<file path="src/rtl/keypad_scanner_pkg.sv">
// Shared keypad definitions: matrix geometry, key-code width, the key codes
// the game controller interprets as cursor/move input, the scan FSM states
// and a helper that picks the lowest pressed key out of a bitmap.
package keypad_scanner_pkg;

  localparam int KB_ROWS    = 4;
  localparam int KB_COLS    = 4;
  localparam int KEY_CODE_W = 4;
  localparam int KEY_MAP_W  = KB_ROWS * KB_COLS;

  // Key codes are col*4 + row; these are the ones gomoku_main acts on.
  localparam logic [KEY_CODE_W-1:0] KEY_UP    = 4'd1;
  localparam logic [KEY_CODE_W-1:0] KEY_LEFT  = 4'd4;
  localparam logic [KEY_CODE_W-1:0] KEY_PLACE = 4'd5;
  localparam logic [KEY_CODE_W-1:0] KEY_RIGHT = 4'd6;
  localparam logic [KEY_CODE_W-1:0] KEY_DOWN  = 4'd9;

  typedef enum logic [0:0] {
    ST_SCAN   = 1'b0,
    ST_COMMIT = 1'b1
  } scan_state_e;

  // Index of the lowest set bit; zero when no bit is set.
  function automatic logic [KEY_CODE_W-1:0] lowest_key(input logic [KEY_MAP_W-1:0] bits);
    logic [KEY_CODE_W-1:0] idx;
    idx = {KEY_CODE_W{1'b0}};
    for (int i = KEY_MAP_W - 1; i >= 0; i--) begin
      if (bits[i]) begin
        idx = KEY_CODE_W'(i);
      end
    end
    return idx;
  endfunction

endpackage

</file>
<file path="src/rtl/keypad_scanner_if.sv">
// Key event bus from the keypad scanner to the game controller.
interface keypad_scanner_if;
  import keypad_scanner_pkg::*;

  logic [KEY_MAP_W-1:0]  key_map;
  logic [KEY_CODE_W-1:0] key_code;
  logic                  key_valid;
  logic                  key_held;

  modport master (
    output key_map,
    output key_code,
    output key_valid,
    output key_held
  );

  modport slave (
    input key_map,
    input key_code,
    input key_valid,
    input key_held
  );

endinterface

</file>
<file path="src/rtl/keypad_scanner_sync_2ff.sv">
// Two-flop synchronizer for the keypad row lines. Resets to all ones so the
// rows read as idle (pulled up, nothing pressed) straight out of reset.
module sync_2ff #(
  parameter int WIDTH = 4
) (
  input  logic             clk,
  input  logic             rst_n,
  input  logic [WIDTH-1:0] d,
  output logic [WIDTH-1:0] q
);

  logic [WIDTH-1:0] meta_r;
  logic [WIDTH-1:0] sync_r;

  // Two-stage capture of the asynchronous inputs.
  always_ff @(posedge clk or negedge rst_n) begin
    if (!rst_n) begin
      meta_r <= {WIDTH{1'b1}};
      sync_r <= {WIDTH{1'b1}};
    end else begin
      meta_r <= d;
      sync_r <= meta_r;
    end
  end

  assign q = sync_r;

endmodule

</file>
<file path="src/rtl/keypad_scanner.sv">
// 4x4 matrix keypad scanner: walks the columns, samples the rows at the end
// of each column dwell, debounces the full 16-key bitmap across frames and
// emits one key_valid pulse per new press with the lowest new key's code.
module keypad_scanner
  import keypad_scanner_pkg::*;
#(
  parameter int SCAN_DIV        = 2500,
  parameter int DEBOUNCE_FRAMES = 2
) (
  input  logic               clk,
  input  logic               rst_n,
  input  logic [KB_ROWS-1:0] keyboard_row,
  output logic [KB_COLS-1:0] keyboard_col,
  keypad_scanner_if.master   key_if
);

  localparam int DW_W  = $clog2(SCAN_DIV);
  localparam int CNT_W = $clog2(DEBOUNCE_FRAMES + 1);
  localparam int COL_W = $clog2(KB_COLS);

  localparam logic [DW_W-1:0]    DWELL_LAST = DW_W'(SCAN_DIV - 1);
  localparam logic [CNT_W-1:0]   CNT_MAX    = CNT_W'(DEBOUNCE_FRAMES);
  localparam logic [CNT_W-1:0]   CNT_ARM    = CNT_W'(DEBOUNCE_FRAMES - 1);
  localparam logic [COL_W-1:0]   COL_LAST   = COL_W'(KB_COLS - 1);
  localparam logic [KB_COLS-1:0] COL_ONE    = KB_COLS'(1);

  // Synchronized rows, active-low like the pins.
  logic [KB_ROWS-1:0]    row_s;

  // Column sequencing.
  logic [DW_W-1:0]       dwell_r;
  logic [COL_W-1:0]      col_r;
  logic [COL_W-1:0]      col_next_s;
  logic [KB_COLS-1:0]    keyboard_col_r;
  logic                  dwell_end_s;
  logic                  frame_end_s;

  // Frame capture and debounce.
  logic [KEY_MAP_W-1:0]  raw_r;
  logic [KEY_MAP_W-1:0]  raw_next_s;
  logic [KEY_MAP_W-1:0]  prev_raw_r;
  logic [CNT_W-1:0]      stable_cnt_r;
  logic                  raw_same_s;
  logic                  settle_s;
  logic [KEY_MAP_W-1:0]  new_keys_s;

  // Scan FSM.
  scan_state_e           state_r;
  scan_state_e           state_next_s;
  logic                  commit_s;

  // Registered event outputs.
  logic [KEY_MAP_W-1:0]  key_map_r;
  logic [KEY_CODE_W-1:0] key_code_r;
  logic                  key_valid_r;

  sync_2ff #(
    .WIDTH(KB_ROWS)
  ) u_row_sync (
    .clk  (clk),
    .rst_n(rst_n),
    .d    (keyboard_row),
    .q    (row_s)
  );

  assign dwell_end_s = (dwell_r == DWELL_LAST);
  assign frame_end_s = dwell_end_s && (col_r == COL_LAST);

  // Column index for the next cycle; wraps 3 -> 0.
  always_comb begin
    col_next_s = col_r;
    if (dwell_end_s) begin
      if (col_r == COL_LAST) begin
        col_next_s = {COL_W{1'b0}};
      end else begin
        col_next_s = col_r + COL_W'(1);
      end
    end else begin
      col_next_s = col_r;
    end
  end

  // Dwell counter, column index and registered one-hot-low column drive.
  always_ff @(posedge clk or negedge rst_n) begin
    if (!rst_n) begin
      dwell_r        <= {DW_W{1'b0}};
      col_r          <= {COL_W{1'b0}};
      keyboard_col_r <= ~COL_ONE;
    end else begin
      if (dwell_end_s) begin
        dwell_r <= {DW_W{1'b0}};
      end else begin
        dwell_r <= dwell_r + DW_W'(1);
      end
      col_r          <= col_next_s;
      keyboard_col_r <= ~(COL_ONE << col_next_s);
    end
  end

  // Capture the active column's rows into the raw bitmap on the last dwell
  // cycle, once the column drive and synchronizer have settled.
  always_comb begin
    raw_next_s = raw_r;
    for (int c = 0; c < KB_COLS; c++) begin
      if (dwell_end_s && (col_r == COL_W'(c))) begin
        raw_next_s[c*KB_ROWS +: KB_ROWS] = ~row_s;
      end else begin
        raw_next_s[c*KB_ROWS +: KB_ROWS] = raw_r[c*KB_ROWS +: KB_ROWS];
      end
    end
  end

  // Raw bitmap register.
  always_ff @(posedge clk or negedge rst_n) begin
    if (!rst_n) begin
      raw_r <= {KEY_MAP_W{1'b0}};
    end else begin
      raw_r <= raw_next_s;
    end
  end

  // Scan FSM state register.
  always_ff @(posedge clk or negedge rst_n) begin
    if (!rst_n) begin
      state_r <= ST_SCAN;
    end else begin
      state_r <= state_next_s;
    end
  end

  // Scan FSM next state: one COMMIT cycle after the column-3 sample, while
  // column 0 of the next frame is already being driven.
  always_comb begin
    state_next_s = state_r;
    commit_s     = 1'b0;
    case (state_r)
      ST_SCAN: begin
        if (frame_end_s) begin
          state_next_s = ST_COMMIT;
        end else begin
          state_next_s = ST_SCAN;
        end
      end
      ST_COMMIT: begin
        state_next_s = ST_SCAN;
        commit_s     = 1'b1;
      end
      default: begin
        state_next_s = ST_SCAN;
      end
    endcase
  end

  assign raw_same_s = (raw_r == prev_raw_r);
  // The bitmap is accepted on the commit where the stable count reaches its
  // target; a saturated count never re-commits the same bitmap.
  assign settle_s   = commit_s && raw_same_s && (stable_cnt_r == CNT_ARM);
  assign new_keys_s = raw_r & ~key_map_r;

  // Frame-to-frame stability tracking, updated once per frame.
  always_ff @(posedge clk or negedge rst_n) begin
    if (!rst_n) begin
      prev_raw_r   <= {KEY_MAP_W{1'b0}};
      stable_cnt_r <= {CNT_W{1'b0}};
    end else begin
      if (commit_s) begin
        prev_raw_r <= raw_r;
        if (!raw_same_s) begin
          stable_cnt_r <= {CNT_W{1'b0}};
        end else if (stable_cnt_r < CNT_MAX) begin
          stable_cnt_r <= stable_cnt_r + CNT_W'(1);
        end else begin
          stable_cnt_r <= stable_cnt_r;
        end
      end else begin
        prev_raw_r   <= prev_raw_r;
        stable_cnt_r <= stable_cnt_r;
      end
    end
  end

  // Debounced key map and press event; releases only update the map.
  always_ff @(posedge clk or negedge rst_n) begin
    if (!rst_n) begin
      key_map_r   <= {KEY_MAP_W{1'b0}};
      key_code_r  <= {KEY_CODE_W{1'b0}};
      key_valid_r <= 1'b0;
    end else begin
      key_valid_r <= 1'b0;
      if (settle_s) begin
        key_map_r <= raw_r;
        if (|new_keys_s) begin
          key_code_r  <= lowest_key(new_keys_s);
          key_valid_r <= 1'b1;
        end else begin
          key_code_r <= key_code_r;
        end
      end else begin
        key_map_r  <= key_map_r;
        key_code_r <= key_code_r;
      end
    end
  end

  assign keyboard_col     = keyboard_col_r;
  assign key_if.key_map   = key_map_r;
  assign key_if.key_code  = key_code_r;
  assign key_if.key_valid = key_valid_r;
  assign key_if.key_held  = |key_map_r;

endmodule

</file>
<file path="src/flat_wrapper.sv">
// flat-port wrapper written by rule: the top's interface ports become plain ports
module keypad_scanner_flat import keypad_scanner_pkg::*;
#(
  parameter int SCAN_DIV        = 2500,
  parameter int DEBOUNCE_FRAMES = 2
)
  (clk, rst_n, keyboard_row, keyboard_col, key_if_key_map, key_if_key_code, key_if_key_valid, key_if_key_held);
  keypad_scanner_if key_if_i ();
  input  logic clk;
  input  logic rst_n;
  input  logic [KB_ROWS-1:0] keyboard_row;
  output logic [KB_COLS-1:0] keyboard_col;
  output wire logic [$bits(key_if_i.key_map)-1:0] key_if_key_map;
  output wire logic [$bits(key_if_i.key_code)-1:0] key_if_key_code;
  output wire logic [$bits(key_if_i.key_valid)-1:0] key_if_key_valid;
  output wire logic [$bits(key_if_i.key_held)-1:0] key_if_key_held;
  assign key_if_key_map = key_if_i.key_map;
  assign key_if_key_code = key_if_i.key_code;
  assign key_if_key_valid = key_if_i.key_valid;
  assign key_if_key_held = key_if_i.key_held;
  keypad_scanner #(.SCAN_DIV(SCAN_DIV), .DEBOUNCE_FRAMES(DEBOUNCE_FRAMES)) u_core (.clk(clk), .rst_n(rst_n), .keyboard_row(keyboard_row), .keyboard_col(keyboard_col), .key_if(key_if_i));
endmodule
</file>
<file path="config.mk">
export PLATFORM = ihp-sg13g2
export DESIGN_NAME = keypad_scanner_flat
export DESIGN_NICKNAME = d
export VERILOG_FILES = /design/src/rtl/keypad_scanner_pkg.sv /design/src/rtl/keypad_scanner_if.sv /design/src/rtl/keypad_scanner_sync_2ff.sv /design/src/rtl/keypad_scanner.sv /design/src/flat_wrapper.sv
export SDC_FILE = /design/constraint.sdc
export NUM_CORES = 1
export LEC_CHECK = 0
export ABC_AREA = 1
export BUFFER_PORTS_ARGS = -buffer_cell sg13g2_buf_2
export CORE_UTILIZATION = 49
export DETAILED_ROUTE_END_ITERATION = 10
export GPL_TIMING_DRIVEN = 1
export HOLD_SLACK_MARGIN = 0.03
export PLACE_DENSITY = 0.72
export SYNTH_ARGS = -nofsm -noshare
export SYNTH_HDL_FRONTEND = slang
export SYNTH_SLANG_ARGS = --single-unit
export TNS_END_PERCENT = 50
</file>
<file path="constraint.sdc">
create_clock -name clk -period 1.6 [get_ports clk]
set_input_delay 0.24 -clock clk [delete_from_list [all_inputs] [get_ports clk]]
set_output_delay 0.24 -clock clk [all_outputs]
set_load 0.005 [all_outputs]
</file>
<file path="ihp-sg13g2_excerpts/config.mk">
# From ihp-sg13g2/config.mk (excerpt)
# A value set with ?= is a default, which the design's own settings replace.
export DONT_USE_CELLS += \
sg13g2_lgcp_1 \
sg13g2_sighold \
sg13g2_slgcp_1 \
sg13g2_dfrbp_2
export IO_PLACER_V ?= Metal2
export IO_PLACER_H ?= Metal3
export MIN_ROUTING_LAYER    ?= Metal2
export MAX_ROUTING_LAYER    ?= Metal5
</file>
<file path="ihp-sg13g2_excerpts/tech.lef">
# From ihp-sg13g2/lef/sg13g2_tech.lef (excerpt)
LAYER Metal2
  TYPE ROUTING ;
  DIRECTION VERTICAL ;
  PITCH 0.48 ;
  WIDTH 0.20 ;
END Metal2
LAYER Metal3
  TYPE ROUTING ;
  DIRECTION HORIZONTAL ;
  PITCH 0.42 ;
  WIDTH 0.20 ;
END Metal3
LAYER Metal4
  TYPE ROUTING ;
  DIRECTION VERTICAL ;
  PITCH 0.48 ;
  WIDTH 0.20 ;
END Metal4
LAYER Metal5
  TYPE ROUTING ;
  DIRECTION HORIZONTAL ;
  PITCH 0.42 ;
  WIDTH 0.20 ;
END Metal5
# From ihp-sg13g2/lef/sg13g2_stdcell.lef (excerpt)
SITE CoreSite
  CLASS CORE ;
  SIZE 0.48 BY 3.78 ;
END CoreSite
</file>
<file path="ihp-sg13g2_excerpts/setRC.tcl">
# From ihp-sg13g2/setRC.tcl (excerpt)
# Resistance in kohm and capacitance in pF, per um of wire. Final timing uses extracted values instead.
set_layer_rc -layer Metal2 -resistance 2.53519E-03 -capacitance 1.69121E-04
set_layer_rc -layer Metal3 -resistance 1.54329E-03 -capacitance 1.82832E-04
set_layer_rc -layer Metal4 -resistance 6.31424E-04 -capacitance 1.66454E-04
set_layer_rc -layer Metal5 -resistance 6.84051E-04 -capacitance 8.57431E-05
set_wire_rc -signal -resistance 2.07259E-03 -capacitance 1.73072E-04
set_wire_rc -clock -resistance 2.48603E-03 -capacitance 1.44812E-04
</file>
<file path="ihp-sg13g2_excerpts/cells.lib">
/* Excerpt of the cell library that the flow read, with its values unchanged. Cells: for some kinds
   of gate, the type with the most total area after synthesis. It also covers part of the worst
   setup path after synthesis. Some of that path's arcs have their delay table, with only the index
   points near the path's slews and loads. Where several tables fit an arc's edges, the slowest sets
   its delay; tables that set no delay on this path are left out. Everything else is left out. */
/* ihp-sg13g2/lib/sg13g2_stdcell_typ_1p20V_25C.lib */
library (sg13g2_stdcell_typ_1p20V_25C) {
  delay_model : table_lookup;
  capacitive_load_unit (1,pf);
  leakage_power_unit : "1pW";
  time_unit : "1ns";
  voltage_unit : "1V";
  input_threshold_pct_fall : 50;
  input_threshold_pct_rise : 50;
  nom_temperature : 25;
  nom_voltage : 1.2;
  output_threshold_pct_fall : 50;
  output_threshold_pct_rise : 50;
  slew_lower_threshold_pct_fall : 20;
  slew_lower_threshold_pct_rise : 20;
  slew_upper_threshold_pct_fall : 80;
  slew_upper_threshold_pct_rise : 80;
  operating_conditions (sg13g2_stdcell_typ_1p20V_25C) {
    process : 1;
    temperature : 25;
    voltage : 1.2;
  }
  lu_table_template (TIMING_DELAY_7x7ds1) {
    variable_1 : input_net_transition;
    variable_2 : total_output_net_capacitance;
  }
  cell (sg13g2_a21oi_1) {
    area : 9.072;
    pin (Y) {
      direction : "output";
      function : "!((A1*A2)+B1)";
      timing () {
        related_pin : "B1";
        timing_sense : negative_unate;
        timing_type : combinational;
        when : "(A1 * !A2)";
        cell_rise (TIMING_DELAY_7x7ds1) {
          index_1 ("0.0186, 0.0966, 0.174");
          index_2 ("0.001, 0.0234");
          values ( \
            "0.0442518, 0.177882", \
            "0.0714742, 0.213119", \
            "0.0880628, 0.246723" \
          );
        }
      }
    }
    pin (A1) {
      direction : "input";
      capacitance : 0.00301392;
    }
    pin (A2) {
      direction : "input";
      capacitance : 0.00304949;
    }
    pin (B1) {
      direction : "input";
      capacitance : 0.00287829;
    }
  }
  cell (sg13g2_buf_8) {
    area : 23.5872;
    pin (X) {
      direction : "output";
      function : "A";
      timing () {
        related_pin : "A";
        timing_sense : positive_unate;
        timing_type : combinational;
        cell_rise (TIMING_DELAY_7x7ds1) {
          index_1 ("0.0186, 0.0966");
          index_2 ("0.001, 0.1872");
          values ( \
            "0.0558704, 0.128711", \
            "0.0936785, 0.167695" \
          );
        }
      }
    }
    pin (A) {
      direction : "input";
      capacitance : 0.00856578;
    }
  }
  cell (sg13g2_dfrbpq_1) {
    area : 48.9888;
    cell_leakage_power : 510.516;
    pin (Q) {
      direction : "output";
      function : "IQ";
      timing () {
        related_pin : "CLK";
        timing_sense : non_unate;
        timing_type : rising_edge;
        cell_fall (TIMING_DELAY_7x7ds1) {
          index_1 ("0.0186, 0.0966");
          index_2 ("0.001, 0.0234, 0.039");
          values ( \
            "0.154285, 0.209118, 0.243731", \
            "0.191894, 0.246853, 0.281603" \
          );
        }
      }
    }
    pin (CLK) {
      direction : "input";
      capacitance : 0.00276968;
    }
    pin (D) {
      direction : "input";
      capacitance : 0.00141962;
    }
    pin (RESET_B) {
      direction : "input";
      capacitance : 0.00508666;
    }
    ff (IQ,IQN) {
      clear : "RESET_B'";
      clocked_on : "CLK";
      next_state : "D";
    }
  }
  cell (sg13g2_inv_1) {
    area : 5.4432;
    cell_leakage_power : 63.0032;
    pin (Y) {
      direction : "output";
      function : "!(A)";
    }
    pin (A) {
      direction : "input";
      capacitance : 0.00286745;
    }
  }
  cell (sg13g2_nand2_1) {
    area : 7.2576;
    cell_leakage_power : 81.2456;
    pin (Y) {
      direction : "output";
      function : "!(A*B)";
    }
    pin (A) {
      direction : "input";
      capacitance : 0.00288593;
    }
    pin (B) {
      direction : "input";
      capacitance : 0.00297812;
    }
  }
  cell (sg13g2_nand4_1) {
    area : 10.8864;
    pin (Y) {
      direction : "output";
      function : "!(A*B*C*D)";
      timing () {
        related_pin : "A";
        timing_sense : negative_unate;
        timing_type : combinational;
        cell_fall (TIMING_DELAY_7x7ds1) {
          index_1 ("0.0186, 0.0966, 0.174");
          index_2 ("0.001, 0.0234, 0.039");
          values ( \
            "0.0571422, 0.23621, 0.358715", \
            "0.0832838, 0.269501, 0.392465", \
            "0.101703, 0.302745, 0.426483" \
          );
        }
      }
    }
    pin (A) {
      direction : "input";
      capacitance : 0.00287103;
    }
    pin (B) {
      direction : "input";
      capacitance : 0.00301034;
    }
    pin (C) {
      direction : "input";
      capacitance : 0.00302907;
    }
    pin (D) {
      direction : "input";
      capacitance : 0.00299934;
    }
  }
  cell (sg13g2_nor2_1) {
    area : 7.2576;
    pin (Y) {
      direction : "output";
      function : "!(A+B)";
      timing () {
        related_pin : "A";
        timing_sense : negative_unate;
        timing_type : combinational;
        cell_rise (TIMING_DELAY_7x7ds1) {
          index_1 ("0.0186, 0.0966");
          index_2 ("0.001, 0.0234");
          values ( \
            "0.0419479, 0.172917", \
            "0.0656106, 0.20404" \
          );
        }
      }
    }
    pin (A) {
      direction : "input";
      capacitance : 0.00304068;
    }
    pin (B) {
      direction : "input";
      capacitance : 0.00291906;
    }
  }
  cell (sg13g2_o21ai_1) {
    area : 9.072;
    cell_leakage_power : 126.64;
    pin (Y) {
      direction : "output";
      function : "!((A1+A2)*B1)";
      timing () {
        related_pin : "B1";
        timing_sense : negative_unate;
        timing_type : combinational;
        when : "(!A1 * A2)";
        cell_fall (TIMING_DELAY_7x7ds1) {
          index_1 ("0.0186, 0.0966");
          index_2 ("0.001, 0.0234");
          values ( \
            "0.0305325, 0.125421", \
            "0.0513187, 0.164905" \
          );
        }
      }
    }
    pin (A1) {
      direction : "input";
      capacitance : 0.00337155;
    }
    pin (A2) {
      direction : "input";
      capacitance : 0.0033406;
    }
    pin (B1) {
      direction : "input";
      capacitance : 0.00320963;
    }
  }
  cell (sg13g2_xor2_1) {
    area : 14.5152;
    pin (X) {
      direction : "output";
      function : "(A^B)";
      timing () {
        related_pin : "A";
        timing_sense : positive_unate;
        timing_type : combinational;
        when : "!B";
        cell_fall (TIMING_DELAY_7x7ds1) {
          index_1 ("0.0186, 0.0966, 0.174");
          index_2 ("0.001, 0.0234");
          values ( \
            "0.0876569, 0.14919", \
            "0.116582, 0.179129", \
            "0.136023, 0.200303" \
          );
        }
      }
    }
    pin (A) {
      direction : "input";
      capacitance : 0.00574527;
    }
    pin (B) {
      direction : "input";
      capacitance : 0.00513561;
    }
  }
}
</file>
# Yosys cells after proc, flatten, opt, wreduce, memory -nomap -nowiden
# Cells that the tools add are included.
[op_classes] eq_ne=7 muxes=26 n_bitwise=5 n_shift=1 n_lt_le_gt_ge=1 add_sub_neg=3 n_reduce_logical=11
[op_table] cell="4-bit 2-to-1 mux" n=16
[op_table] cell="16-bit OR reduction" n=2
[op_table] cell="16-bit bitwise AND" n=1
[op_table] cell="16-bit == test" n=1
[op_table] cell="16-bit inverter" n=1
[op_table] cell="12-bit by 1-bit adder with 12-bit output, second input constant" n=1
[op_table] cell="12-bit == test, second input constant" n=1
[op_table] cell="12-bit 2-to-1 mux" n=1
[op_table] cell="2-bit 2-to-1 mux" n=4
[op_table] cell="4-bit inverter" n=2
[op_table] cell="1-bit logical AND" n=6
[op_table] cell="2-bit by 1-bit adder with 2-bit output, second input constant" n=2
[op_table] cell="2-bit by 1-bit == test with 1-bit output, second input constant" n=2
[op_table] cell="2-bit == test, second input constant" n=2
[op_table] cell="1-bit 2-to-1 mux" n=4
[op_table] cell="2-bit AND reduction" n=2
[op_table] cell="1-bit by 2-bit << shifter with 4-bit output, first input constant" n=1
[op_table] cell="2-bit logical NOT" n=1
[op_table] cell="2-bit less-than comparator, second input constant" n=1
[op_table] cell="2-bit inequality test, second input constant" n=1
[op_table] cell="1-bit case mux with 2 select lines" n=1
[op_table] cell="1-bit inverter" n=1
[word_totals] output_inout_bits=26 input_bits=6 reg_bits=82 word_cells=69

# Logic depth before layout (Yosys ltp)
[logic_depth] ltp_word=18 mapped_depth=18 ltp_nobuf=18

# Modules after synthesis
# From an unflattened synthesis, not the netlist that was laid out.
[unflattened] cells_unflattened=382 hier_area_um2=6724.1
[modules_own_cells] mod="keypad_scanner" cells_per_inst=366 area_per_inst_um2=6274.1 seq_area_each_um2=3625.2 instances=1
[modules_own_cells] mod="sync_2ff" cells_per_inst=16 area_per_inst_um2=450.0 seq_area_each_um2=391.9 instances=1

# Worst setup path after synthesis
# Ideal clock, no wire load.
[synth_timing] path_kind="register to register" from="register u_core.raw_r[7]" to="register u_core.key_code_r[0] (netlist: u_core.key_if.key_code[0])" n_path_buf=1 setup_time_ps=118 t_arrival_ps=1050 period_less_slack_ps=1167 stages_incl_launch_ff=11 slack_ps=433 path_cell_list="dfrbpq_1 > xor2_1 > nor4_2 > nand4_1 > nor2_1 > and2_1 > buf_8 > o21ai_1 > a21oi_1 > nand2_1 > nand2_1"
[synth_via] elab_chain_len=9
[synth_lines] element="start, declared" line="keypad_scanner.sv:39" rtl="logic [KEY_MAP_W-1:0] raw_r;"
[synth_lines] element="start signal, assigned" line="keypad_scanner.sv:116" rtl="raw_r <= {KEY_MAP_W{1'b0}};"
[synth_lines] element="start signal, assigned" line="keypad_scanner.sv:118" rtl="raw_r <= raw_next_s;"
[synth_lines] element="16-bit bitwise AND" line="keypad_scanner.sv:158" rtl="assign new_keys_s = raw_r & ~key_map_r;"
[synth_lines] element="4-bit 2-to-1 mux (8 in a row)" line="keypad_scanner_pkg.sv:28" rtl="if (bits[i]) begin"
[synth_lines] element="end signal, assigned" line="keypad_scanner.sv:186" rtl="key_code_r <= {KEY_CODE_W{1'b0}};"
[synth_lines] element="end signal, assigned" line="keypad_scanner.sv:193" rtl="key_code_r <= lowest_key(new_keys_s);"
[synth_lines] element="end signal, assigned" line="keypad_scanner.sv:196" rtl="key_code_r <= key_code_r;"
[synth_lines] element="end, declared" line="keypad_scanner.sv:54" rtl="logic [KEY_CODE_W-1:0] key_code_r;"
# Several ways; a longest one is shown, not always the timed one.
# A chain may end at the register's enable or synchronous reset.

# Worst setup path in the final report
[layout_timing] from="register u_core.raw_r[7]" to="register u_core.stable_cnt_r[1]"
[layout_via] elab_chain_len=3
[layout_lines] element="16-bit == test (*)" line="keypad_scanner.sv:154" rtl="assign raw_same_s = (raw_r == prev_raw_r);"
[layout_lines] element="2-bit inequality test (no line)"
[layout_lines] element="2-bit AND reduction (no line)"
[layout_lines] element="end signal, assigned" line="keypad_scanner.sv:164" rtl="stable_cnt_r <= {CNT_W{1'b0}};"
[layout_lines] element="end signal, assigned" line="keypad_scanner.sv:169" rtl="stable_cnt_r <= {CNT_W{1'b0}};"
[layout_lines] element="end signal, assigned" line="keypad_scanner.sv:171" rtl="stable_cnt_r <= stable_cnt_r + CNT_W'(1);"
[layout_lines] element="end, declared" line="keypad_scanner.sv:42" rtl="logic [CNT_W-1:0] stable_cnt_r;"
# Mark *: on every way between the ends. The rest lies on a longest branch, timed or not.

# Use of the excerpt's cells after synthesis
[synth_cells_by_type] lib_cell="dfrbpq_1" n=82 total_area_um2=4017.1
[synth_cells_by_type] lib_cell="nand2_1" n=84 total_area_um2=609.6
[synth_cells_by_type] lib_cell="o21ai_1" n=42 total_area_um2=381.0
[synth_cells_by_type] lib_cell="inv_1" n=56 total_area_um2=304.8
[synth_cells_by_type] lib_cell="xor2_1" n=14 total_area_um2=203.2
[synth_cells_by_type] lib_cell="nor2_1" n=25 total_area_um2=181.4
[synth_cells_by_type] lib_cell="a21oi_1" n=10 total_area_um2=90.7
[synth_cells_by_type] lib_cell="nand4_1" n=4 total_area_um2=43.5
[synth_cells_by_type] lib_cell="buf_8" n=1 total_area_um2=23.6
[synth_cells_by_type] lib_cell="other types (17)" n=58 total_area_um2=716.6
[synth_cells_by_type] lib_cell="total" n=376 total_area_um2=6571.6

# Slew, load and delay along the worst setup path after synthesis
# Ideal clock, no wire load.
[synth_launch] path_kind="register to register" launch_clk_at_ns=0.0000
[synth_arcs] lib_cell="dfrbpq_1" pins="CLK to Q" edge_in_out="rise to fall" input_slew_ns=0.0000 fanout=5 load_cap_pF=0.0171 arc_delay_ns=0.1847 t_out_ns=0.1847
[synth_arcs] lib_cell="xor2_1" pins="A to X" edge_in_out="fall to fall" input_slew_ns=0.0606 fanout=1 load_cap_pF=0.0058 arc_delay_ns=0.1166 t_out_ns=0.3013
[synth_arcs] lib_cell="nor4_2" pins="A to Y" edge_in_out="fall to rise" input_slew_ns=0.0602 fanout=1 load_cap_pF=0.0029 arc_delay_ns=0.1362 t_out_ns=0.4375
[synth_arcs] lib_cell="nand4_1" pins="A to Y" edge_in_out="rise to fall" input_slew_ns=0.0905 fanout=1 load_cap_pF=0.0031 arc_delay_ns=0.0984 t_out_ns=0.5359
[synth_arcs] lib_cell="nor2_1" pins="A to Y" edge_in_out="fall to rise" input_slew_ns=0.0824 fanout=2 load_cap_pF=0.0055 arc_delay_ns=0.0891 t_out_ns=0.6250
[synth_arcs] lib_cell="and2_1" pins="A to X" edge_in_out="rise to rise" input_slew_ns=0.0747 fanout=1 load_cap_pF=0.0087 arc_delay_ns=0.1134 t_out_ns=0.7384
[synth_arcs] lib_cell="buf_8" pins="A to X" edge_in_out="rise to rise" input_slew_ns=0.0499 fanout=10 load_cap_pF=0.0293 arc_delay_ns=0.0822 t_out_ns=0.8206
[synth_arcs] lib_cell="o21ai_1" pins="B1 to Y" edge_in_out="rise to fall" input_slew_ns=0.0294 fanout=3 load_cap_pF=0.0089 arc_delay_ns=0.0678 t_out_ns=0.8884
[synth_arcs] lib_cell="a21oi_1" pins="B1 to Y" edge_in_out="fall to rise" input_slew_ns=0.0735 fanout=1 load_cap_pF=0.0031 arc_delay_ns=0.0764 t_out_ns=0.9648
[synth_arcs] lib_cell="nand2_1" pins="B to Y" edge_in_out="rise to fall" input_slew_ns=0.0617 fanout=1 load_cap_pF=0.0028 arc_delay_ns=0.0569 t_out_ns=1.0217
[synth_arcs] lib_cell="nand2_1" pins="A to Y" edge_in_out="fall to rise" input_slew_ns=0.0334 fanout=1 load_cap_pF=0.0014 arc_delay_ns=0.0280 t_out_ns=1.0496
[synth_capture] t_arrival_ns=1.0496 required_ns=1.4822 slack_ns=0.4326

==> flow_summary.ini <==
[timing]
setup_viol_count_final = 0
slew_viol_final = 0
timing.final.crit_share_pct = 91.62
max-slew-margin-rel_pct = 89.54
rsz0062_at_grt = false
tns_ps = 0
worst_pin_slew_ps = 262.3
skew_ps = 6.725
max_freq_ghz = 0.6821
finalHoldViolations = 0
drv_fanout = 1
period_minus_slack_ps = 1466

[worst_setup_path]
cp-start-kind = register
slowest_delay_ps = 220
crit_slowest_cell = dfrbpq_1
path_cells = xor2_1 > nor4_2 > nand4_1 > nor2_1 > and2_1 > buf_1 > buf_1 > inv_1 > a21oi_1
path_max_fanout = 6
cp-end-kind = register
critPathBufInv = 3
path_common_cell = buf_1
required_ps = 1810
path_class = reg2reg
path_delay_family = simple AND/OR/NAND/NOR gates
crit_arrival_ps = 1680

[clock_tree]
cts_tree = built
post_cts_resized = 0
cts-root-buf = buf_4
clock_sinks = 82
clk_path_buf_depth = 2
cts.htree.levels = 4
clk_pin_slew_worst_paths_ps = 40
clock_latency_ps = 340
cts_setup_buffers = 0
cts_buffers = 17

[placed_design]
port_buffers = 31
dp_cells = 434
gp_congestion = 0.4816
placed_area_um2 = 7047
place_hpwl_um = 7725

[synth]
yosysSeqAreaShare_pct = 61.13
yosysTopAreaCell = dfrbpq_1
ys_types = 26
yosysMostFrequentCell = nand2_1
syn-num-nets = 382
yosys_warnings = 1
netlist_area_um2 = 6572
synth_area_leaders = dfrbpq_1, nand2_1, o21ai_1
netlist_instances = 376
syn_area_per_cell_um2 = 17.48
ys_seq_elements = 82
yosys.area.top_type_share_pct = 61.13
synth_common_cells = nand2_1, dfrbpq_1, inv_1
synth_ff_type = dfrbpq_1

[routing]
routed_wirelength_um = 9973
drt_iter0_drc = 157
drt_first_pass_iters = 4
ant_nets = 0
drc = 0
vias = 2614
viasPerCell = 5.574
wl_per_cell_um = 21.26

[power_and_ir_drop]
leakage_nw = 383.0
finalPower_w = 0.004129
power-per-cell-area_nw_per_um2 = 544.7
ir_worst_vdd_v = 0.004528

[finish]
layout-drive-gt1-share_pct = 11.94
synthToLayoutAreaGrowth_pct = 15.35
fin_nets = 463
instances_no_fill = 469
post-route-util_pct = 58.03
nFillCells = 694
design_area_um2 = 7581
antennaDiodeCount = 0

[grt]
grt_max_degree = 17
grt_antenna_before_repair = 0
overflow = 0
grt_pass1_vias = 2694
grt_pass1_wl_um = 16180
grtUsageTotal_pct = 6.474

[hold_path]
min_path_type = in2async

[die]
die_y_um = 150.8
die_w_um = 150.8
rows = 30
die_area_um2 = 22740
num_io_pins = 32
core_area_um2 = 13060
initial_core_util_pct = 50.31
taps = 0

[run_status]
outcome = finished, violations left
violations = fanout limit

[job]
maxCapViolations = 0
## worst paths after layout
path	from	endpoint	slack (ps)	cells past startpoint
worst max-delay path	u_core.raw_r[7]$_DFFE_PN0P_	u_core.stable_cnt_r[1]$_DFFE_PN0P_	130	9
worst min-delay path	rst_n	u_core.u_row_sync.q[3]$_DFF_PN1_	130	1
worst max register to register	u_core.raw_r[7]$_DFFE_PN0P_	u_core.stable_cnt_r[1]$_DFFE_PN0P_	130	9
worst min register to register	u_core.u_row_sync.meta_r[0]$_DFF_PN1_	u_core.u_row_sync.q[0]$_DFF_PN1_	190	0
max in group asynchronous	rst_n	u_core.key_if.key_map[8]$_DFFE_PN0P_	940	3
min in group clk	u_core.u_row_sync.meta_r[0]$_DFF_PN1_	u_core.u_row_sync.q[0]$_DFF_PN1_	190	0
## cell usage in the layout, fill, tap and decap left out, drive strengths merged, types with 6 or more instances in the layout
master  count
a21oi      10
and2        6
buf        82
dfrbpq     82
inv        70
mux2       10
nand2      85
nor2       25
nor3        6
nor4       10
o21ai      42
xor2       14
## state kept, by name, summed over array words and instances, names as in the netlist
register and count:
u_core.key_if.key_valid 1, u_core.keyboard_col 4, u_core.prev_raw_r 16, u_core.key_if.key_map 16, u_core.u_row_sync.q 4, u_core.state_r 1, u_core.u_row_sync.meta_r 4, u_core.key_if.key_code 4
u_core.raw_r 16, u_core.col_r 2, u_core.stable_cnt_r 2, u_core.dwell_r 12
## worst reg2reg max path, stage delays in order (launching register included)
cell	delay (ps)
dfrbpq_1	220
xor2_1	130
nor4_2	180
nand4_1	120
nor2_1	100
and2_1	180
buf_1	170
buf_1	140
inv_1	40
a21oi_1	70
## through the flow
step / setup WS, ps / hold slack (ps)
after global routing: 7.716 / 107.2
after CTS: 131.4 / 123.5
after detailed placement: 159.0 / 185.9
final: 134.0 / 132.2
after global placement: 213.2 / 183.7
after floorplan: 432.6 / 183.6
## where the power goes
group	switching (W)	internal, W
clock	0.000535	0.000780
sequential	0.00000102	0.00276
combinational	0.0000342	0.0000156
total	0.000570	0.00356
## metal layers
metal / wire length (um) / global-route usage, % / vias to the layer above
Metal4: 62 / 0 / 0
Metal2: 5325 / 16.12 / 1148
Metal3: 4585 / 10.40 / 21
Metal5: 0 / 0 / -
Metal1: - / - / 1445
## final cells by class
class | count | area, um2 | area share [%]
repair buffers | 69 | 613.3 | 8.090
inverters | 56 | 304.8 | 4.021
clock inverters | 14 | 76.20 | 1.005
flip-flops and latches | 82 | 4017 | 52.99
clock buffers | 17 | 391.9 | 5.170
multi-input cells | 231 | 2177 | 28.72
## logic make-up (layout without fill, tap and decap cells)
kind of cell    after synthesis  in the layout  synth area share (%)
xor+xnor                     18             18                 3.976
flops                        82             82                 61.13
buf+inv                      63            156                 5.743
simple gates                145            145                 18.08
compound gates               58             58                 8.309
mux                          10             10                 2.761
## what timing repair did
action	in CTS	in global routing
hold buffers	4	0
endpoints found under the setup margin	0	0
endpoints found under the hold margin	4	0
No activity file was read; power rests on OpenSTA's default activity.
